==> config.mk <==
export PLATFORM = asap7
export DESIGN_NAME = cordic_polar_post_flat
export DESIGN_NICKNAME = d
export VERILOG_FILES = /design/src/rtl/cordic_polar_post_if.sv /design/src/rtl/cordic_polar_post.sv /design/src/flat_wrapper.sv
export SDC_FILE = /design/constraint.sdc
export NUM_CORES = 1
export LEC_CHECK = 0
export BUFFER_PORTS_ARGS = -buffer_cell BUFx4_ASAP7_75t_R
export CAP_MARGIN = 10
export CORE_MARGIN = 2
export CORE_UTILIZATION = 65
export CORNER = BC
export CTS_CLUSTER_DIAMETER = 20
export CTS_CLUSTER_SIZE = 14
export DETAILED_ROUTE_END_ITERATION = 8
export GPL_TIMING_DRIVEN = 0
export PLACE_DENSITY = 0.85
export SLEW_MARGIN = 20
export SYNTH_ARGS = -nofsm -noshare
export SYNTH_HDL_FRONTEND = slang
export SYNTH_SLANG_ARGS = --single-unit
==> constraint.sdc <==
# times in ps, capacitances in fF
create_clock -name clk -period 1163 [get_ports clk]
set_input_delay 232.6 -clock clk [delete_from_list [all_inputs] [get_ports clk]]
set_output_delay 232.6 -clock clk [all_outputs]
set_load 2 [all_outputs]
==> src/rtl/cordic_polar_post_if.sv <==
// Bus bundle for cordic_polar_post.
// master: the environment drives the sample stream and out_ready, and observes the FIFO head.
// slave : the block receives the sample stream and drives the FIFO head, overflow and level.
interface cordic_polar_post_if #(
    parameter int unsigned WL    = 24,
    parameter int unsigned DEPTH = 4
) ();
    localparam int unsigned LW = $clog2(DEPTH) + 1;

    logic          in_valid;
    logic [WL-1:0] mag_in;
    logic [23:0]   phase_in;
    logic          out_valid;
    logic          out_ready;
    logic [WL-1:0] mag_out;
    logic [23:0]   dphase_out;
    logic          first_out;
    logic          overflow;
    logic [LW-1:0] level;

    modport master (
        output in_valid, mag_in, phase_in, out_ready,
        input  out_valid, mag_out, dphase_out, first_out, overflow, level
    );

    modport slave (
        input  in_valid, mag_in, phase_in, out_ready,
        output out_valid, mag_out, dphase_out, first_out, overflow, level
    );
endinterface

==> src/rtl/cordic_polar_post.sv <==
// CORDIC polar post-processor. It takes the raw CORDIC magnitude and phase, removes the CORDIC gain
// from the magnitude, forms the wrapped phase difference to the previous sample, and buffers the
// results in a small output FIFO.
// Ports:
//   clk             - rising-edge clock
//   rst             - synchronous active-high reset
//   bus.in_valid    - sample valid; upstream cannot stall
//   bus.mag_in      - uncompensated magnitude, s7.17
//   bus.phase_in    - phase, s2.21
//   bus.out_ready   - consumer accepts the FIFO head
//   bus.out_valid   - FIFO head valid
//   bus.mag_out     - gain-compensated magnitude, s7.17
//   bus.dphase_out  - wrapped phase difference, s2.21
//   bus.first_out   - head entry has no predecessor phase
//   bus.overflow    - sticky; set when a sample was dropped
//   bus.level       - FIFO occupancy
module cordic_polar_post #(
    parameter int unsigned WL    = 24,
    parameter int unsigned DEPTH = 4
) (
    input  logic               clk,
    input  logic               rst,
    cordic_polar_post_if.slave bus
);
    localparam int unsigned PW = WL + 18;
    localparam int unsigned AW = $clog2(DEPTH);
    localparam int unsigned LW = AW + 1;

    localparam logic [17:0]        KINV   = 18'd79594;
    localparam logic signed [24:0] PI_P   = 25'sd6588397;
    localparam logic signed [24:0] PI_N   = -25'sd6588397;
    localparam logic signed [24:0] TWO_PI = 25'sd13176794;

    // Phase history
    logic [23:0] prev_phase;
    logic        first_pend;

    // Stage 1: product and raw difference
    logic               s1_valid;
    logic               s1_first;
    logic [PW-1:0]      s1_prod;
    logic signed [24:0] s1_diff;

    // Stage 2: rounded magnitude and wrapped difference
    logic          s2_valid;
    logic          s2_first;
    logic [WL-1:0] s2_mag;
    logic [23:0]   s2_dphase;

    // FIFO storage
    logic [WL-1:0]    mem_mag [DEPTH];
    logic [23:0]      mem_dph [DEPTH];
    logic [DEPTH-1:0] mem_first;
    logic [AW-1:0]    wr_ptr;
    logic [AW-1:0]    rd_ptr;
    logic [LW-1:0]    level;
    logic             overflow;

    // Stage-1 combinational terms
    logic [WL-1:0]      mag_pos_c;
    logic [PW-1:0]      prod_c;
    logic signed [24:0] diff_c;

    // Negative magnitudes clamp to zero before the multiply, which gives the same result as
    // clamping the product.
    always_comb begin
        mag_pos_c = bus.mag_in[WL-1] ? '0 : bus.mag_in;
        prod_c    = PW'(mag_pos_c) * PW'(KINV);
        diff_c    = $signed({bus.phase_in[23], bus.phase_in}) - $signed({prev_phase[23], prev_phase});
    end

    // Stage-2 combinational terms
    logic [PW-1:0]      rnd_c;
    logic [WL-1:0]      mag_c;
    logic signed [24:0] wrap_c;
    logic [23:0]        dphase_c;

    // Round half up at bit 17; KINV < 2^17 so the result always fits in WL bits.
    always_comb begin
        rnd_c = s1_prod + PW'(65536);
        mag_c = WL'(rnd_c >> 17);
        if (s1_diff > PI_P) begin
            wrap_c = s1_diff - TWO_PI;
        end else if (s1_diff < PI_N) begin
            wrap_c = s1_diff + TWO_PI;
        end else begin
            wrap_c = s1_diff;
        end
        dphase_c = s1_first ? '0 : 24'(wrap_c);
    end

    // FIFO control
    logic pop_c;
    logic full_c;
    logic push_c;
    logic drop_c;

    // A full FIFO still accepts a write when the head is popped on the same edge.
    always_comb begin
        pop_c  = (level != '0) && bus.out_ready;
        full_c = (level == LW'(DEPTH));
        push_c = s2_valid && (!full_c || pop_c);
        drop_c = s2_valid && full_c && !pop_c;
    end

    // Phase history and pipeline registers; prev_phase follows every sample, even dropped ones.
    always_ff @(posedge clk) begin
        if (rst) begin
            prev_phase <= '0;
            first_pend <= 1'b1;
            s1_valid   <= 1'b0;
            s1_first   <= 1'b0;
            s1_prod    <= '0;
            s1_diff    <= '0;
            s2_valid   <= 1'b0;
            s2_first   <= 1'b0;
            s2_mag     <= '0;
            s2_dphase  <= '0;
        end else begin
            s1_valid <= bus.in_valid;
            if (bus.in_valid) begin
                prev_phase <= bus.phase_in;
                first_pend <= 1'b0;
                s1_first   <= first_pend;
                s1_prod    <= prod_c;
                s1_diff    <= diff_c;
            end
            s2_valid <= s1_valid;
            if (s1_valid) begin
                s2_first  <= s1_first;
                s2_mag    <= mag_c;
                s2_dphase <= dphase_c;
            end
        end
    end

    // Circular FIFO with sticky overflow
    always_ff @(posedge clk) begin
        if (rst) begin
            wr_ptr    <= '0;
            rd_ptr    <= '0;
            level     <= '0;
            overflow  <= 1'b0;
            mem_first <= '0;
            for (int i = 0; i < int'(DEPTH); i++) begin
                mem_mag[i] <= '0;
                mem_dph[i] <= '0;
            end
        end else begin
            if (push_c) begin
                mem_mag[wr_ptr]   <= s2_mag;
                mem_dph[wr_ptr]   <= s2_dphase;
                mem_first[wr_ptr] <= s2_first;
                wr_ptr            <= wr_ptr + AW'(1);
            end
            if (pop_c) begin
                rd_ptr <= rd_ptr + AW'(1);
            end
            if (push_c && !pop_c) begin
                level <= level + LW'(1);
            end else if (pop_c && !push_c) begin
                level <= level - LW'(1);
            end
            if (drop_c) begin
                overflow <= 1'b1;
            end
        end
    end

    // Head entry is read straight from the storage registers.
    assign bus.out_valid  = (level != '0);
    assign bus.mag_out    = mem_mag[rd_ptr];
    assign bus.dphase_out = mem_dph[rd_ptr];
    assign bus.first_out  = mem_first[rd_ptr];
    assign bus.overflow   = overflow;
    assign bus.level      = level;
endmodule
==> src/flat_wrapper.sv <==
// flat-port wrapper written by rule: the top's interface ports become plain ports
module cordic_polar_post_flat 
#(
    parameter int unsigned WL    = 24,
    parameter int unsigned DEPTH = 4
)
  (clk, rst, bus_in_valid, bus_mag_in, bus_phase_in, bus_out_ready, bus_out_valid, bus_mag_out, bus_dphase_out, bus_first_out, bus_overflow, bus_level);
  cordic_polar_post_if #(.WL(WL), .DEPTH(DEPTH)) bus_i ();
  input  logic clk;
  input  logic rst;
  input wire logic [$bits(bus_i.in_valid)-1:0] bus_in_valid;
  input wire logic [$bits(bus_i.mag_in)-1:0] bus_mag_in;
  input wire logic [$bits(bus_i.phase_in)-1:0] bus_phase_in;
  input wire logic [$bits(bus_i.out_ready)-1:0] bus_out_ready;
  output wire logic [$bits(bus_i.out_valid)-1:0] bus_out_valid;
  output wire logic [$bits(bus_i.mag_out)-1:0] bus_mag_out;
  output wire logic [$bits(bus_i.dphase_out)-1:0] bus_dphase_out;
  output wire logic [$bits(bus_i.first_out)-1:0] bus_first_out;
  output wire logic [$bits(bus_i.overflow)-1:0] bus_overflow;
  output wire logic [$bits(bus_i.level)-1:0] bus_level;
  assign bus_i.in_valid = bus_in_valid;
  assign bus_i.mag_in = bus_mag_in;
  assign bus_i.phase_in = bus_phase_in;
  assign bus_i.out_ready = bus_out_ready;
  assign bus_out_valid = bus_i.out_valid;
  assign bus_mag_out = bus_i.mag_out;
  assign bus_dphase_out = bus_i.dphase_out;
  assign bus_first_out = bus_i.first_out;
  assign bus_overflow = bus_i.overflow;
  assign bus_level = bus_i.level;
  cordic_polar_post #(.WL(WL), .DEPTH(DEPTH)) u_core (.clk(clk), .rst(rst), .bus(bus_i));
endmodule
==> asap7_excerpts/config.mk <==
# Excerpt of asap7/config.mk
# The design's config.mk overrides what is set with ?=.
export DONT_USE_CELLS          = *x1p*_ASAP7* *xp*_ASAP7*
export DONT_USE_CELLS          += SDF* ICG*
export IO_PLACER_H             ?= M4
export IO_PLACER_V             ?= M5
export PLACE_DENSITY ?= 0.60
export MIN_ROUTING_LAYER       ?= M2
export MIN_CLK_ROUTING_LAYER   ?= M4
export MAX_ROUTING_LAYER       ?= M7
==> asap7_excerpts/tech.lef <==
# Excerpt of asap7/lef/asap7_tech_1x_201209.lef
LAYER M1
  TYPE ROUTING ;
  DIRECTION VERTICAL ;
  PITCH 0.036 ;
  WIDTH 0.018 ;
END M1
LAYER M2
  TYPE ROUTING ;
  DIRECTION HORIZONTAL ;
  WIDTH 0.018 ;
  PITCH 0.045 0.036 ;
END M2
LAYER M3
  TYPE ROUTING ;
  DIRECTION VERTICAL ;
  PITCH 0.036 ;
  WIDTH 0.018 ;
END M3
LAYER M4
  TYPE ROUTING ;
  DIRECTION HORIZONTAL ;
  PITCH 0.048 ;
  WIDTH 0.024 ;
END M4
LAYER M5
  TYPE ROUTING ;
  DIRECTION VERTICAL ;
  PITCH 0.048 ;
  WIDTH 0.024 ;
END M5
LAYER M6
  TYPE ROUTING ;
  DIRECTION HORIZONTAL ;
  PITCH 0.064 ;
  WIDTH 0.032 ;
END M6
LAYER M7
  TYPE ROUTING ;
  DIRECTION VERTICAL ;
  PITCH 0.064 ;
  WIDTH 0.032 ;
  TYPE ROUTING ;
  DIRECTION VERTICAL ;
END M7
# Excerpt of asap7/lef/asap7sc7p5t_28_R_1x_220121a.lef
SITE asap7sc7p5t
  CLASS CORE ;
  SIZE 0.054 BY 0.270 ;
END asap7sc7p5t
==> asap7_excerpts/setRC.tcl <==
# Excerpt of asap7/setRC.tcl
# kohm/um and fF/um, for estimates until the routed wires are extracted.
set_layer_rc -layer M2 -resistance 4.62311E-02 -capacitance 1.84542E-01
set_layer_rc -layer M3 -resistance 3.63251E-02 -capacitance 1.53955E-01
set_layer_rc -layer M4 -resistance 2.03083E-02 -capacitance 1.89434E-01
set_layer_rc -layer M5 -resistance 1.93005E-02 -capacitance 1.71593E-01
set_layer_rc -layer M6 -resistance 1.18619E-02 -capacitance 1.76146E-01
set_layer_rc -layer M7 -resistance 1.25311E-02 -capacitance 1.47030E-01
set_wire_rc -signal -resistance 3.23151E-02 -capacitance 1.73323E-01
set_wire_rc -clock -resistance 5.13971E-02 -capacitance 1.44549E-01
==> asap7_excerpts/cells.lib <==
/* An excerpt, not the whole library; the values are those that the flow read. It holds, for a
   selection of cell families, the type with the most instances after synthesis of the first run. It
   also covers part of the worst setup path after synthesis of the first run. Some of that path's
   arcs have their delay table, in full. Where several tables fit an arc's edges, the slowest sets
   its delay; tables that set no delay on this path are left out. Units and nominal conditions, the
   same in each file, are given once. Other cells, attributes and tables are omitted. */
/* asap7/lib/NLDM/asap7sc7p5t_INVBUF_RVT_FF_nldm_220122.lib.gz */
library (asap7sc7p5t_INVBUF_RVT_FF_nldm_211120) {
  delay_model : table_lookup;
  capacitive_load_unit (1,ff);
  leakage_power_unit : "1pW";
  time_unit : "1ps";
  voltage_unit : "1V";
  nom_temperature : 0;
  nom_voltage : 0.77;
  operating_conditions (PVT_0P77V_0C) {
    process : 1;
    temperature : 0;
    voltage : 0.77;
  }
  cell (BUFx2_ASAP7_75t_R) {
    area : 0.0729;
    leakage_power () {
      value : 86.9786;
    }
    pin (Y) {
      direction : output;
      function : "A";
      max_capacitance : 92.16;
    }
    pin (A) {
      direction : input;
      capacitance : 0.577042;
    }
  }
  cell (INVx1_ASAP7_75t_R) {
    area : 0.04374;
    leakage_power () {
      value : 32.6162;
    }
    pin (Y) {
      direction : output;
      function : "!A";
      max_capacitance : 46.08;
    }
    pin (A) {
      direction : input;
      capacitance : 0.683716;
    }
  }
}
/* asap7/lib/NLDM/asap7sc7p5t_OA_RVT_FF_nldm_211120.lib.gz */
library (asap7sc7p5t_OA_RVT_FF_nldm_211120) {
  cell (OAI22x1_ASAP7_75t_R) {
    area : 0.1458;
    leakage_power () {
      value : 120.078;
    }
    pin (Y) {
      direction : output;
      function : "(!A1 * !A2) + (!B1 * !B2)";
      max_capacitance : 46.08;
    }
    pin (A1) {
      direction : input;
      capacitance : 1.19764;
    }
    pin (A2) {
      direction : input;
      capacitance : 1.33519;
    }
    pin (B1) {
      direction : input;
      capacitance : 1.10439;
    }
    pin (B2) {
      direction : input;
      capacitance : 1.24926;
    }
  }
}
/* asap7/lib/NLDM/asap7sc7p5t_SIMPLE_RVT_FF_nldm_211120.lib.gz */
library (asap7sc7p5t_SIMPLE_RVT_FF_nldm_250407) {
  lu_table_template (delay_template_7x7) {
    variable_1 : input_net_transition;
    variable_2 : total_output_net_capacitance;
  }
  cell (MAJx2_ASAP7_75t_R) {
    area : 0.13122;
    pin (Y) {
      direction : output;
      function : "(A * B) + (A * C) + (B * C)";
      max_capacitance : 92.16;
      timing () {
        related_pin : "C";
        timing_sense : positive_unate;
        timing_type : combinational;
        when : "(!A * B)";
        cell_fall (delay_template_7x7) {
          index_1 ("5, 10, 20, 40, 80, 160, 320");
          index_2 ("1.44, 2.88, 5.76, 11.52, 23.04, 46.08, 92.16");
          values ( \
            "19.4787, 22.0238, 26.22, 33.548, 47.25, 74.1126, 127.639", \
            "20.8327, 23.3755, 27.5774, 34.9111, 48.6112, 75.4806, 129.027", \
            "23.2751, 25.8125, 30.0167, 37.3536, 51.0621, 77.9285, 131.46", \
            "27.2151, 29.8201, 34.1, 41.498, 55.2253, 82.0925, 135.631", \
            "32.8908, 35.6421, 40.0452, 47.5941, 61.4261, 88.3516, 141.877", \
            "41.1653, 44.1324, 48.7748, 56.5461, 70.5465, 97.4658, 151.056", \
            "53.8078, 57.1327, 62.2559, 70.4565, 84.713, 111.675, 165.274" \
          );
        }
      }
    }
    pin (A) {
      direction : input;
      capacitance : 0.660089;
    }
    pin (B) {
      direction : input;
      capacitance : 1.2507;
    }
    pin (C) {
      direction : input;
      capacitance : 1.07706;
    }
  }
  cell (OR3x1_ASAP7_75t_R) {
    area : 0.08748;
    pin (Y) {
      direction : output;
      function : "(A) + (B) + (C)";
      max_capacitance : 46.08;
      timing () {
        related_pin : "B";
        timing_sense : positive_unate;
        timing_type : combinational;
        cell_fall (delay_template_7x7) {
          index_1 ("5, 10, 20, 40, 80, 160, 320");
          index_2 ("0.72, 1.44, 2.88, 5.76, 11.52, 23.04, 46.08");
          values ( \
            "19.2169, 21.7814, 26.0397, 33.4254, 47.1044, 73.8192, 127.044", \
            "20.2748, 22.8326, 27.0857, 34.4821, 48.1633, 74.8882, 128.115", \
            "22.4748, 25.0305, 29.2927, 36.6892, 50.3726, 77.0935, 130.352", \
            "25.9875, 28.6273, 33.0291, 40.5594, 54.3197, 81.0686, 134.302", \
            "31.447, 34.216, 38.7115, 46.3394, 60.2711, 87.1582, 140.417", \
            "40.3625, 43.3191, 47.9924, 55.8124, 69.782, 96.7108, 150.181", \
            "54.7927, 58.0733, 63.2417, 71.4313, 85.6963, 112.686, 165.906" \
          );
        }
      }
    }
    pin (A) {
      direction : input;
      capacitance : 0.653695;
    }
    pin (B) {
      direction : input;
      capacitance : 0.613187;
    }
    pin (C) {
      direction : input;
      capacitance : 0.646268;
    }
  }
}
/* asap7/lib/NLDM/asap7sc7p5t_SEQ_RVT_FF_nldm_220123.lib */
library (asap7sc7p5t_SEQ_RVT_FF_nldm_220123) {
  cell (DFFHQNx1_ASAP7_75t_R) {
    area : 0.2916;
    leakage_power () {
      value : 150.698;
    }
    pin (QN) {
      direction : output;
      function : "IQN";
      max_capacitance : 46.08;
    }
    pin (CLK) {
      direction : input;
      capacitance : 0.52201;
    }
    pin (D) {
      direction : input;
      capacitance : 0.62135;
    }
    ff (IQN,IQNN) {
      clocked_on : "CLK";
      next_state : "!D";
    }
  }
}
; Word level (Yosys, flattened, before mapping)
; Memories as Yosys holds them, arrays and structs flattened. A register that Yosys moved wholly into a read port is not among the register bits.
; Index checks and enable logic that the tools add are counted.
[op_classes]
add_sub_neg = 8
n_mul = 1
n_lt_le_gt_ge = 5
n_eq_ne = 1
muxes = 26
n_reduce_logical = 15
[op_table]
columns = operator, count
row1 = 24-bit two-way mux, 5
row2 = 24-bit OR reduction, 2
row3 = "41-bit by 17-bit adder with 41-bit output, second input constant", 1
row4 = "24-bit by 16-bit multiplier with 40-bit output, second input constant", 1
row5 = "25-bit by 24-bit greater-than comparator with 1-bit output, second input constant", 1
row6 = "25-bit by 24-bit less-than comparator with 1-bit output, second input constant", 1
row7 = 24-bit by 24-bit subtractor with 25-bit output, 1
row8 = "24-bit by 23-bit adder with 24-bit output, second input constant", 1
row9 = "24-bit by 23-bit subtractor with 24-bit output, second input constant", 1
row10 = 23-bit two-way mux, 1
row11 = 2-bit two-way mux, 6
row12 = 1-bit two-way mux, 9
row13 = 1-bit logical AND, 7
row14 = "2-bit by 3-bit less-than comparator with 1-bit output, second input constant", 2
row15 = 3-bit two-way mux, 2
row16 = "2-bit by 1-bit adder with 2-bit output, second input constant", 2
row17 = 4-bit bitwise mux, 1
row18 = "3-bit by 1-bit adder with 3-bit output, second input constant", 1
row19 = "3-bit equality test, second input constant", 1
row20 = 1-bit logical NOT, 3
row21 = 3-bit nonzero test, 1
row22 = "3-bit by 1-bit subtractor with 3-bit output, second input constant", 1
row23 = 1-bit binary-select mux with 2-bit select, 1
row24 = 1-bit demux with 2-bit select, 1
row25 = 3 further kinds, 3
[word_totals]
regBits = 154
mem_bits_rw = 192
in_bits = 52
output_inout_bits = 54
word_cells = 73
n_memories = 2
[memory_table]
columns = memory, words, width, read_ports, rd_clocked_by_memory_dff, write_ports, line
row1 = u_core.mem_dph, 4, 24, 1, 1, 4, cordic_polar_post.sv:52  ; logic [23:0] mem_dph [DEPTH];
row2 = u_core.mem_mag, 4, 24, 1, 1, 4, cordic_polar_post.sv:51  ; logic [WL-1:0] mem_mag [DEPTH];

; Depth between registers and ports, before layout
; Gate-level depths: netlist of the first run.
[depth]
word_depth = 9
ltp_mapped = 31
ltp_nobuf = 31

; Worst setup path before layout of the first run
; OpenSTA, ideal clock, no wires.
[synth_timing]
kind = input to register
start = input port bus_phase_in[1]
end = register u_core.s1_diff[23]
setup_time_ps = 15.2
arrival_ps = 793.5
required_time_ps = 1147.8
setup_slack_ps = 354.3
stages = 30
path_buffers = 0
path_cell_list = INVx1 -> FAx1 -> INVx1 -> FAx1 -> MAJx2 -> MAJx2 -> INVx1 -> FAx1 -> MAJx2 -> MAJx2 -> INVx1 -> FAx1 -> INVx1 -> FAx1 -> MAJx2 -> MAJx2 -> INVx1 -> FAx1 -> MAJx2 -> MAJx2 -> MAJx2 -> OA211x2 -> OR3x1 -> MAJx2 -> MAJx2 -> MAJx2 -> MAJx2 -> INVx1 -> FAx1 -> OA211x2
[synth_between]
elab_chain_cells = 1
[synth_lines]
columns = element, line
row1 = "start, declared", flat_wrapper.sv:13  ; input wire logic [$bits(bus_i.phase_in)-1:0] bus_phase_in;
row2 = 24-bit by 24-bit subtractor with 25-bit output, cordic_polar_post.sv:69  ; diff_c = $signed({bus.phase_in[23], bus.phase_in}) - $signed({prev_phase[23], prev_phase});
row3 = net u_core.diff_c[23], cordic_polar_post.sv:62  ; logic signed [24:0] diff_c;
row4 = "end signal, assigned", cordic_polar_post.sv:126  ; s1_diff <= diff_c;
row5 = "end, declared", cordic_polar_post.sv:42  ; logic signed [24:0] s1_diff;
; The timed path passes the listed nets, and every way through them passes these cells.
; A chain may end at the register's enable or synchronous reset.

; Worst setup path after layout of the first run
[layout_timing]
start = input port bus_mag_in[23]
end = register u_core.s1_prod[38]
[layout_between]
elab_chain_cells = 2
[layout_lines]
columns = element, line
row1 = "start, declared", flat_wrapper.sv:12  ; input wire logic [$bits(bus_i.mag_in)-1:0] bus_mag_in;
row2 = 23-bit two-way mux, cordic_polar_post.sv:67  ; mag_pos_c = bus.mag_in[WL-1] ? '0 : bus.mag_in;
row3 = 24-bit by 16-bit multiplier with 40-bit output, cordic_polar_post.sv:68  ; prod_c = PW'(mag_pos_c) * PW'(KINV);
row4 = "end signal, assigned", cordic_polar_post.sv:125  ; s1_prod <= prod_c;
row5 = "end, declared", cordic_polar_post.sv:41  ; logic [PW-1:0] s1_prod;
; Every way passes these cells.

; Use of the excerpt's cells after synthesis of the first run
[synth_cells_by_type]
columns = cell, count, total_area_um2
row1 = INVx1, 411, 17.977
row2 = DFFHQNx1, 332, 96.811
row3 = BUFx2, 186, 13.559
row4 = OAI22x1, 165, 24.057
row5 = OR3x1, 145, 12.685
row6 = MAJx2, 51, 6.692
row7 = types not in the excerpt (34), 1408, 167.480
row8 = all cells, 2698, 339.262

; Cell delays on the worst setup path before layout of the first run
; OpenSTA, ideal clock, no wires.
[synth_path_start]
kind = input to register
port_arrival_ps = 232.6
[synth_path_arcs]
columns = cell, arc, edge_in_out, input_transition_ps, fanout, load_cap_fF, cell_delay_ps
row1 = INVx1, A -> Y, fall -> rise, 0.0, 2, 3.12, 9.9
row2 = FAx1, A -> CON, rise -> fall, 19.6, 2, 1.76, 18.6
row3 = INVx1, A -> Y, fall -> rise, 27.7, 1, 1.65, 13.8
row4 = FAx1, CI -> CON, rise -> fall, 16.9, 2, 2.00, 19.9
row5 = MAJx2, C -> Y, fall -> fall, 29.9, 1, 1.08, 24.6
row6 = MAJx2, C -> Y, fall -> fall, 8.2, 1, 0.68, 19.0
row7 = INVx1, A -> Y, fall -> rise, 7.0, 1, 1.65, 8.3
row8 = FAx1, CI -> CON, rise -> fall, 11.9, 2, 2.73, 21.4
row9 = MAJx2, C -> Y, fall -> fall, 35.6, 1, 1.08, 25.7
row10 = MAJx2, C -> Y, fall -> fall, 8.2, 1, 0.68, 19.0
row11 = INVx1, A -> Y, fall -> rise, 7.0, 1, 1.65, 8.3
row12 = FAx1, CI -> CON, rise -> fall, 11.9, 1, 0.68, 12.8
row13 = (+7 left out), --, --, --, --, --, --
row14 = MAJx2, C -> Y, fall -> fall, 7.9, 2, 2.16, 21.5
row15 = MAJx2, C -> Y, fall -> fall, 11.0, 3, 1.79, 21.7
row16 = OA211x2, A2 -> Y, fall -> fall, 10.0, 1, 0.61, 22.0
row17 = OR3x1, B -> Y, fall -> fall, 9.2, 2, 2.16, 24.8
row18 = MAJx2, C -> Y, fall -> fall, 15.5, 1, 1.08, 21.5
row19 = MAJx2, C -> Y, fall -> fall, 8.2, 2, 2.16, 21.6
row20 = MAJx2, C -> Y, fall -> fall, 11.0, 1, 1.08, 20.4
row21 = MAJx2, C -> Y, fall -> fall, 8.2, 1, 0.68, 19.0
row22 = INVx1, A -> Y, fall -> rise, 7.0, 1, 1.65, 8.3
row23 = FAx1, CI -> CON, rise -> fall, 11.9, 1, 1.08, 14.5
row24 = FAx1, CON -> SN, fall -> rise, 24.4, 1, 0.57, 12.9
row25 = OA211x2, A2 -> Y, rise -> rise, 24.2, 1, 0.62, 22.2
[synth_capture]
arrival_ps = 793.5
required_time_ps = 1147.8
setup_slack_ps = 354.3

==> results by group, run 1 <==
Synth
  • Netlist cell types: 40
  • Seq/Total Area, Yosys: 28.5%
  • Mapped Cells: 2698
  • Synthesized flop and latch total: 332
  • Synth Area per Inst: 0.126 sq um
  • Most used DFF post-synth: DFFHQNx1
  • Syn_nets: 2893
  • Post-synthesis cell area: 339 sq um
  • YS warnings: 1
  • Synth async-reset ratio: 0%

Timing
  • Final setup violation count: 0
  • Final worst path period share: 70.6%
  • Final slew viol count: 0
  • Worst slew pin tran: 95.0 ps
  • Relative slew slack: 70.3%
  • Final clock skew: 8.44 ps
  • Final setup TNS: 0 ps
  • Max Clk Rate: 1.22 GHz
  • Final critical-path required period: 821 ps
  • Final hold vios: 0
  • RSZ-0062 raised after global routing: false

Cells and area
  • # diodes: 0
  • Nets: 3011
  • Area Overhead vs Synth: 6.61%
  • Most frequent cells in the layout: INVx1 (411), DFFHQNx1 (332), BUFx2 (186)
  • Commonest non-fill, non-tap cell in the layout: INVx1
  • Share of layout cells above drive strength 1: 33.6%
  • Final Non-Filler Cells: 2984

Run status
  • Status: finished, final reports clean

Global routing
  • Largest net degree at the start of global routing: 15
  • Total track usage: 11.2%
  • Global-route wire length before repair: 11000 um
  • Total grt overflow: 0
  • Vias in the first global route: 22100

Clock tree
  • Clock transition at path regs: 10 ps
  • Root buf cell: BUFx8
  • Clock Latency Late Sink: 73 ps
  • CTS Hold Bufs: 0
  • CTS Sinks: 332
  • CTS tree: built
  • Clk buf depth: 3
  • TritonCTS Buffers: 27
  • CTS resizes: 0
  • H-tree depth: 1
  • # Post-CTS Setup Buffers: 0

Die
  • Core area: 517 sq um
  • Die Wd: 26.8 um
  • I/O pins: 106
  • Initial Util: 65.6%
  • Std cell rows: 84
  • Die height: 26.8 um
  • Total Die Area: 721 sq um

Setup path
  • Crit end category: flop
  • Crit Reg-Reg Endpoint: u_core.s1_diff[23]$_SDFFE_PP0P_
  • Critical path fanouts, max: 10
  • Sum of buffers and inverters on the critical path: 9
  • Worst r2r src: u_core.prev_phase[0]$_SDFFE_PP0P_
  • Family with the most delay on the worst path: adder cells
  • Largest stage delay, worst path: 76 ps
  • Worst setup path class: in -> reg
  • Reg2reg setup slack: 509 ps
  • Setup crit start kind: input port
  • CP required: 1222 ps
  • R2R cell count: 30
  • Worst endpoint data arrival time: 880 ps
  • Slowest CP cell: FAx1

Route
  • Initial DRC count: 528
  • Vias: 23100
  • Routed wire length: 6840 um
  • Wire length on M2: 2240 um
  • # DRC: 0
  • Drt via density: 7.75
  • M3 WL: 3790 um
  • ANT nets after route: 0
  • M4 routed WL: 597 um
  • Routed len/inst: 2.29 um
  • Drt pass-1 iters: 4

Hold path
  • Worst hold start: u_core.s2_dphase[10]$_SDFFE_PP0P_
  • Worst hold path depth: 1
  • Worst hold path type: reg -> reg
  • Hold EP: u_core.s2_dphase[10]$_SDFFE_PP0P_

Place
  • Dpl hpwl: 5600 um
  • # port buffers: 89
  • Placer Congestion: 0.614
  • Cells after DPL: 2955

Pwr
  • Leak: 249 nW
  • Worst ir drop on vdd: 3.47 mV
  • PD cells: 5670 nW/um^2

Job
  • # Max-Cap Violations: 0
## state kept, by name, summed over array words and instances (netlist names), named ones only
| signal | cells |
|---|---|
| u_core.bus.overflow | 1 |
| u_core.s1_prod | 24 |
| u_core.prev_phase | 24 |
| u_core.mem_dph | 96 |
| u_core.mem_first | 4 |
| u_core.s1_first | 1 |
| u_core.mem_mag | 96 |
| u_core.s1_diff | 25 |
| u_core.first_pend | 1 |
| u_core.wr_ptr | 2 |
| u_core.s2_valid | 1 |
| u_core.bus.level | 3 |
| u_core.rd_ptr | 2 |
| u_core.s2_first | 1 |
| u_core.s2_mag | 24 |
| u_core.s2_dphase | 24 |
| u_core.s1_valid | 1 |
## kinds of logic after synthesis
logic type	Yosys count	share of synthesized area, %
adder cells (fa/ha/maj)	194	10.6
buffers and inverters	597	9.30
flip-flops	332	28.5
AO/OA/AOI/OAI	654	22.7
AND/OR/NAND/NOR	700	18.5
XOR/XNOR	221	10.4
## synthesized netlist by cell type, drive strengths merged (6+ instances only)
| library cell | number | share of area, % |
|---|---|---|
| OR5 | 6 | 0.21 |
| OA21 | 60 | 1.8 |
| NOR2 | 112 | 2.9 |
| OA211 | 134 | 4.6 |
| NAND2 | 163 | 4.2 |
| OR3 | 151 | 3.9 |
| BUF | 186 | 4.0 |
| XNOR2 | 111 | 5.2 |
| XOR2 | 110 | 5.2 |
| OR4 | 8 | 0.24 |
| AO32 | 16 | 0.55 |
| OAI22 | 165 | 7.1 |
| AO22 | 10 | 0.39 |
| DFFHQN | 332 | 29 |
| OR2 | 60 | 1.6 |
| FA | 143 | 8.6 |
| MAJ | 51 | 2.0 |
| AND3 | 77 | 2.0 |
| AOI21 | 25 | 0.86 |
| AND4 | 10 | 0.30 |
| AO21 | 159 | 4.1 |
| AND2 | 101 | 2.6 |
| OAI21 | 67 | 2.3 |
| INV | 411 | 5.3 |
## worst max path at each step
| stage | from | to | slack (ps) | cells past startpoint |
|---|---|---|---|---|
| final | bus_mag_in[23] | u_core.s1_prod[38]$_SDFFE_PP0P_ | 342 | 25 |
| after global routing | bus_mag_in[23] | u_core.s1_prod[33]$_SDFFE_PP0P_ | 319 | 26 |
| after CTS | bus_mag_in[23] | u_core.s1_prod[38]$_SDFFE_PP0P_ | 342 | 25 |
| after detailed placement | bus_mag_in[23] | u_core.s1_prod[38]$_SDFFE_PP0P_ | 266 | 25 |
| after global placement | bus_mag_in[23] | u_core.s1_prod[33]$_SDFFE_PP0P_ | 276 | 26 |
| after floorplan | bus_phase_in[1] | u_core.s1_diff[23]$_SDFFE_PP0P_ | 354 | 30 |
## per-stage QoR
stage	hold WS [ps]	utilization, %	area (sq um)	setup slack [ps]	power (mW)
after floorplan	33.6	-	339	354	1.61
after global placement	34.5	68.3	353	276	1.69
after detailed placement	35.2	68.3	353	266	1.70
after CTS	35.5	70.0	362	342	2.05
after global routing	36.6	70.0	362	319	2.11
final	35.2	70.0	362	342	2.05
## per-layer routing
layer / GRT usage, % / vias up / part of all wire, %
M5: 2.32 / 0 / 3.1
M4: 1.38 / 149 / 8.7
M3: 26.4 / 1344 / 55
M6: 0 / 0 / 0
M2: 23.5 / 12800 / 33
M1: - / 8826 / -
M7: 0 / - / 0
## report_power, final
part	total, mW	internal [mW]	leakage, nW	switching, mW
Clock	0.360	0.203	8.46	0.157
Combinational	1.20	0.611	186	0.586
Sequential	0.493	0.469	54.4	0.0238
Total	2.05	1.28	249	0.767
## layout make-up
class | count | area, sq um
Multi-Input combinational cell | 1769 | 211
Fill cell | 2515 | 155
Sequential cell | 332 | 96.8
Inverter | 411 | 18.0
Buffer | 186 | 13.6
Timing Repair Buffer | 89 | 9.08
Clock buffer | 27 | 8.22
Tap cell | 168 | 4.90
Clock inverter | 2 | 0.219
(Power assumes the default switching activity.)
==> inputs of run 2 (changes only) <==
--- a/config.mk
+++ b/config.mk
@@ -8,13 +8,13 @@
 export BUFFER_PORTS_ARGS = -buffer_cell BUFx4_ASAP7_75t_R
 export CAP_MARGIN = 10
 export CORE_MARGIN = 2
-export CORE_UTILIZATION = 65
+export CORE_UTILIZATION = 57
 export CORNER = BC
 export CTS_CLUSTER_DIAMETER = 20
 export CTS_CLUSTER_SIZE = 14
 export DETAILED_ROUTE_END_ITERATION = 8
 export GPL_TIMING_DRIVEN = 0
-export PLACE_DENSITY = 0.85
+export PLACE_DENSITY = 0.8
 export SLEW_MARGIN = 20
 export SYNTH_ARGS = -nofsm -noshare
 export SYNTH_HDL_FRONTEND = slang
==> constraint.sdc (replaced) <==
# times in ps, capacitances in fF
create_clock -name clk -period 710 [get_ports clk]
set_input_delay 142 -clock clk [delete_from_list [all_inputs] [get_ports clk]]
set_output_delay 142 -clock clk [all_outputs]
set_load 2 [all_outputs]
==> run 2 against run 1 <==
Final cell count increased by 0.60%. Via count about the same. Clock skew decreased by 1.0 ps. Clock power increased by 64%. Worst setup slack got worse by 320 ps. Critical path depth increased by 6. Combinational power increased by 67%. Power increased by 66%. Register-to-register slack got worse by 450 ps. Critical path type unchanged.
==> results by group, run 2 (synthesis gave the netlist of run 1 again) <==
Global routing
  • Total grt overflow: 0
  • Largest net degree at the start of global routing: 15
  • Global-route wire length before repair: 11100 um
  • Total track usage: 10.3%
  • Vias in the first global route: 22000

Setup path
  • Worst endpoint data arrival time: 751 ps
  • Most used cell, CP: MAJx2
  • Critical Path Stages: 31
  • Sum of buffers and inverters on the critical path: 7
  • Slowest CP cell: FAx1
  • Worst setup path class: in -> reg
  • CP required: 770 ps
  • Setup crit start kind: input port
  • Critical path fanouts, max: 3
  • Worst r2r src: u_core.prev_phase[0]$_SDFFE_PP0P_
  • Largest stage delay, worst path: 29 ps
  • Crit end category: flop
  • Crit Reg-Reg Endpoint: u_core.s1_diff[23]$_SDFFE_PP0P_
  • Reg2reg setup slack: 59 ps
  • Family with the most delay on the worst path: adder cells
  • R2R cell count: 30

Job
  • # Max-Cap Violations: 0

Hold path
  • Worst hold start: u_core.s2_dphase[11]$_SDFFE_PP0P_
  • Worst hold path depth: 1
  • Worst hold path type: reg -> reg
  • Hold EP: u_core.s2_dphase[11]$_SDFFE_PP0P_

Die
  • Total Die Area: 806 sq um
  • Std cell rows: 89
  • Die Wd: 28.4 um
  • Die height: 28.4 um
  • Initial Util: 58.1%
  • Core area: 584 sq um
  • I/O pins: 106

Clock tree
  • Root buf cell: BUFx8
  • CTS tree: built
  • TritonCTS Buffers: 27
  • H-tree depth: 1
  • CTS Sinks: 332
  • Clock Latency Late Sink: 73 ps
  • CTS Hold Bufs: 0
  • Clock transition at path regs: 10 ps
  • Clk buf depth: 3

Route
  • ANT nets after route: 0
  • Initial DRC count: 560
  • Drt via density: 7.70
  • M4 routed WL: 630 um
  • Drt pass-1 iters: 4
  • Routed len/inst: 2.32 um
  • M3 WL: 3800 um
  • Routed wire length: 6960 um
  • Wire length on M2: 2340 um
  • Vias: 23100
  • # DRC: 0

Timing
  • Worst slew pin tran: 89.6 ps
  • Final critical-path required period: 691 ps
  • Final setup TNS: 0 ps
  • Max Clk Rate: 1.45 GHz
  • Final slew viol count: 0
  • Final worst path period share: 97.3%
  • Final setup violation count: 0
  • Relative slew slack: 72.0%
  • Final clock skew: 7.40 ps
  • RSZ-0062 raised after global routing: false
  • Final hold vios: 0
  • Setup ws final: 19.3 ps

Place
  • Dpl hpwl: 5660 um
  • # port buffers: 89
  • Post-Place Setup Slack: -83.2 ps
  • Placer Congestion: 0.595
  • Cells after DPL: 2965

Cells and area
  • Top Registers: u_core.mem_dph: 96 flops, u_core.mem_mag: 96 flops, u_core.s1_diff: 25 flops
  • Final Non-Filler Cells: 3002
  • Layout fillers: 2921
  • Nets: 3019
  • Most frequent cells in the layout: INVx1 (408), DFFHQNx1 (332), BUFx2 (183)
  • Area Overhead vs Synth: 6.93%
  • Commonest non-fill, non-tap cell in the layout: INVx1
  • # diodes: 0
  • Share of layout cells above drive strength 1: 33.9%

Pwr
  • Leak: 250 nW
  • Total Power: 3.40 mW
  • PD cells: 9380 nW/um^2
  • Worst ir drop on vdd: 5.80 mV

Run status
  • Status: finished, final reports clean
run 2: how the worst max path moves through the flow:
stage / start / endpoint
after global routing: bus_phase_in[0] / u_core.s1_diff[23]$_SDFFE_PP0P_
after floorplan: bus_phase_in[1] / u_core.s1_diff[23]$_SDFFE_PP0P_
after detailed placement: bus_mag_in[23] / u_core.s1_prod[33]$_SDFFE_PP0P_
after CTS: bus_mag_in[23] / u_core.s1_prod[33]$_SDFFE_PP0P_
after global placement: bus_mag_in[23] / u_core.s1_prod[38]$_SDFFE_PP0P_
final: bus_phase_in[0] / u_core.s1_diff[23]$_SDFFE_PP0P_
run 2: through the flow:
step / hold WS, ps / instance area [sq um] / util (%)
2_1_floorplan: 33.6 / 339 / -
3_3_place_gp: 34.7 / 354 / 60.6
3_5_place_dp: 34.9 / 354 / 60.6
4_1_cts: 35.1 / 362 / 62.0
5_1_grt: 35.3 / 363 / 62.1
6_report: 35.0 / 363 / 62.1
run 2: what timing repair did:
action                     4_1_cts  5_1_grt
pin swaps                        2        5
hold endpoints to repair         0        0
gates cloned                     0        0
setup buffers                    3        6
gates resized for setup          0        2
setup endpoints to repair        3       10
run 2: power breakdown:
| group | internal, mW | switching (mW) |
|---|---|---|
| Clock | 0.332 | 0.259 |
| Sequential | 0.768 | 0.0389 |
| Combinational | 1.03 | 0.972 |
run 2: area by class of cell:
cell class                      count  area (sq um)  area share [%]
Multi-Input combinational cell   1769           211            58.1
Sequential cell                   332          96.8            26.7
Clock buffer                       27          8.22            2.27
Inverter                          411          18.0            4.97
Tap cell                          178          5.19            1.43
Timing Repair Buffer               98          9.87            2.72
Buffer                            185          13.5            3.73
Clock inverter                      2         0.219          0.0603
run 2: layer usage:
layer  global-route usage (%)  part of all wire (%)  up-vias
M7                          0                     0        -
M6                          0                 0.043        0
M5                       2.06                   2.8        2
M4                       1.43                   9.1      138
M3                       23.9                    55     1266
M2                       21.9                    34    12900
M1                          -                     -     8838
==> inputs of run 3 (changes only) <==
--- a/config.mk
+++ b/config.mk
@@ -8,13 +8,14 @@
 export BUFFER_PORTS_ARGS = -buffer_cell BUFx4_ASAP7_75t_R
 export CAP_MARGIN = 10
 export CORE_MARGIN = 2
-export CORE_UTILIZATION = 57
+export CORE_UTILIZATION = 58
 export CORNER = BC
+export CTS_BUF_LIST = BUFx2_ASAP7_75t_R BUFx4_ASAP7_75t_R BUFx8_ASAP7_75t_R
 export CTS_CLUSTER_DIAMETER = 20
 export CTS_CLUSTER_SIZE = 14
 export DETAILED_ROUTE_END_ITERATION = 8
 export GPL_TIMING_DRIVEN = 0
-export PLACE_DENSITY = 0.8
+export PLACE_DENSITY = 0.81
 export SLEW_MARGIN = 20
 export SYNTH_ARGS = -nofsm -noshare
 export SYNTH_HDL_FRONTEND = slang
==> run 3 against run 2 <==
Register-to-register slack improved by 9 ps. Final cell count unchanged. Global-route usage decreased by 0.081 points. Sequential power decreased by 0.5%. Die area decreased by 1.5%. Power decreased by 5.6%. Via count increased by 0.25%. Clock-buffer cell count unchanged. Cell area decreased by 0.93%. Sequential cell count unchanged. Sequential share of layout area increased by 0.25 points. Fmax decreased by 0.72%.
==> results by group, run 3 (synthesis gave the netlist of run 1 again) <==
Run status
  • Status: finished, final reports clean

Cells and area
  • Commonest non-fill, non-tap cell in the layout: INVx1
  • Register area: 96.8 sq um
  • Final Non-Filler Cells: 3002
  • # diodes: 0
  • Share of layout cells above drive strength 1: 33.9%
  • Nets: 3021
  • Multi-input gate area: 211 sq um
  • Area Overhead vs Synth: 5.93%
  • Top Registers: u_core.mem_dph: 96 flops, u_core.mem_mag: 96 flops, u_core.s1_diff: 25 flops
  • Most frequent cells in the layout: INVx1 (408), DFFHQNx1 (332), BUFx2 (184)
  • Layout fillers: 2872

Timing
  • Final clock skew: 4.60 ps
  • Final slew viol count: 0
  • Final hold vios: 0
  • Final critical-path required period: 696 ps
  • Worst slew pin tran: 90.9 ps
  • RSZ-0062 raised after global routing: true
  • Relative slew slack: 71.6%
  • Final worst path period share: 98.0%
  • Final setup violation count: 0
  • Max Clk Rate: 1.44 GHz
  • Setup ws final: 14.3 ps
  • Final setup TNS: 0 ps

Setup path
  • Largest stage delay, worst path: 49 ps
  • Crit end category: flop
  • Most used cell, CP: FAx1
  • Setup crit start kind: input port
  • Reg2reg setup slack: 68 ps
  • R2R cell count: 30
  • Worst setup path class: in -> reg
  • CP required: 772 ps
  • Worst endpoint data arrival time: 757 ps
  • Slowest CP cell: FAx1
  • Critical path fanouts, max: 10

Route
  • Routed wire length: 6860 um
  • Vias: 23200
  • # DRC: 0
  • Routed len/inst: 2.28 um
  • Drt pass-1 iters: 4
  • Initial DRC count: 495
  • ANT nets after route: 0
  • Drt via density: 7.72

Pwr
  • Sequential share of power: 25.0%
  • Pint: 1.98 mW
  • PD cells: 8940 nW/um^2
  • Worst ir drop on vdd: 6.62 mV
  • Leak: 246 nW
  • Switching Power: 1.23 mW
  • Combinational Power Share: 62.7%
  • Clock Power Share: 12.3%
  • Sw frac: 38.4%

Hold path
  • Worst hold path type: reg -> reg
  • Worst hold path depth: 1

Global routing
  • Total grt overflow: 0
  • Largest net degree at the start of global routing: 15
  • Vias in the first global route: 21600
  • Global-route wire length before repair: 10900 um
  • Total track usage: 10.2%

Clock tree
  • CTS Sinks: 332
  • Clock Latency Late Sink: 66 ps
  • CTS tree: built
  • Root buf cell: BUFx8
  • Clock transition at path regs: 13 ps
  • TritonCTS Buffers: 27
  • Clk buf depth: 3
  • CTS Hold Bufs: 0
  • H-tree depth: 1

Place
  • Post-Place Setup Slack: -85.1 ps
  • # port buffers: 89
  • Placer Congestion: 0.601
  • Cells after DPL: 2963
  • Dpl hpwl: 5600 um

Die
  • Initial Util: 59.3%
  • Std cell rows: 88
  • Die Wd: 28.2 um
  • Total Die Area: 794 sq um
  • I/O pins: 106
  • Die height: 28.2 um
  • Core area: 572 sq um

Job
  • # Max-Cap Violations: 0
==> run 3: final timing paths <==
kind,from,to
max,bus_mag_in[23],u_core.s1_prod[33]$_SDFFE_PP0P_
min,u_core.s2_dphase[12]$_SDFFE_PP0P_,u_core.s2_dphase[12]$_SDFFE_PP0P_
max reg2reg,u_core.prev_phase[0]$_SDFFE_PP0P_,u_core.s1_diff[23]$_SDFFE_PP0P_
min reg2reg,u_core.s2_dphase[12]$_SDFFE_PP0P_,u_core.s2_dphase[12]$_SDFFE_PP0P_
==> run 3: metrics by stage <==
stage	hold slack, ps	power (mW)	instance area [sq um]	utilization, %
after floorplan	33.6	2.64	339	-
after global placement	34.6	2.77	354	61.8
after detailed placement	34.8	2.79	354	61.8
after CTS	35.1	3.18	359	62.7
after global routing	36.2	3.32	359	62.8
final	35.1	3.21	359	62.8
==> run 3: power by group through the flow <==
| stage | sequential [mW] | combinational (mW) | clock (mW) |
|---|---|---|---|
| final | 0.803 | 2.01 | 0.395 |
| after floorplan | 0.822 | 1.82 | 0 |
| after detailed placement | 0.827 | 1.97 | 0 |
| after CTS | 0.804 | 1.99 | 0.396 |
| after global placement | 0.825 | 1.94 | 0 |
| after global routing | 0.805 | 2.10 | 0.415 |
==> run 3: layout make-up <==
class / count / area share (%)
Clock inverter: 2 / 0.0406
Sequential cell: 332 / 26.9
Inverter: 411 / 5.01
Multi-Input combinational cell: 1769 / 58.7
Buffer: 186 / 3.79
Tap cell: 176 / 1.43
Timing Repair Buffer: 99 / 2.77
Clock buffer: 27 / 1.31
==> run 3: repair_timing <==
item	CTS	global route
gates resized for setup	2	1
setup buffers	5	5
setup endpoints to repair	4	4
pin swaps	2	6
==> run 3: routing by layer <==
layer	part of all wire [%]	vias to the layer above	routed length, um	track usage, %
M4	8.7	128	598	1.46
M3	54	1318	3720	23.3
M5	2.8	2	193	2.08
M7	0	-	0	0
M1	-	8847	-	-
M6	0	0	0	0
M2	34	12900	2340	22.2
==> run 3: worst max-delay path, delay by kind of cell <==
family | cells | cell delay, ps
xor gates and xnor gates | 2 | 55
adders and majority gates | 5 | 167
AOI/OAI and AO/OA | 7 | 148
buffers and inverters | 8 | 140
and+or+nand+nor | 4 | 96
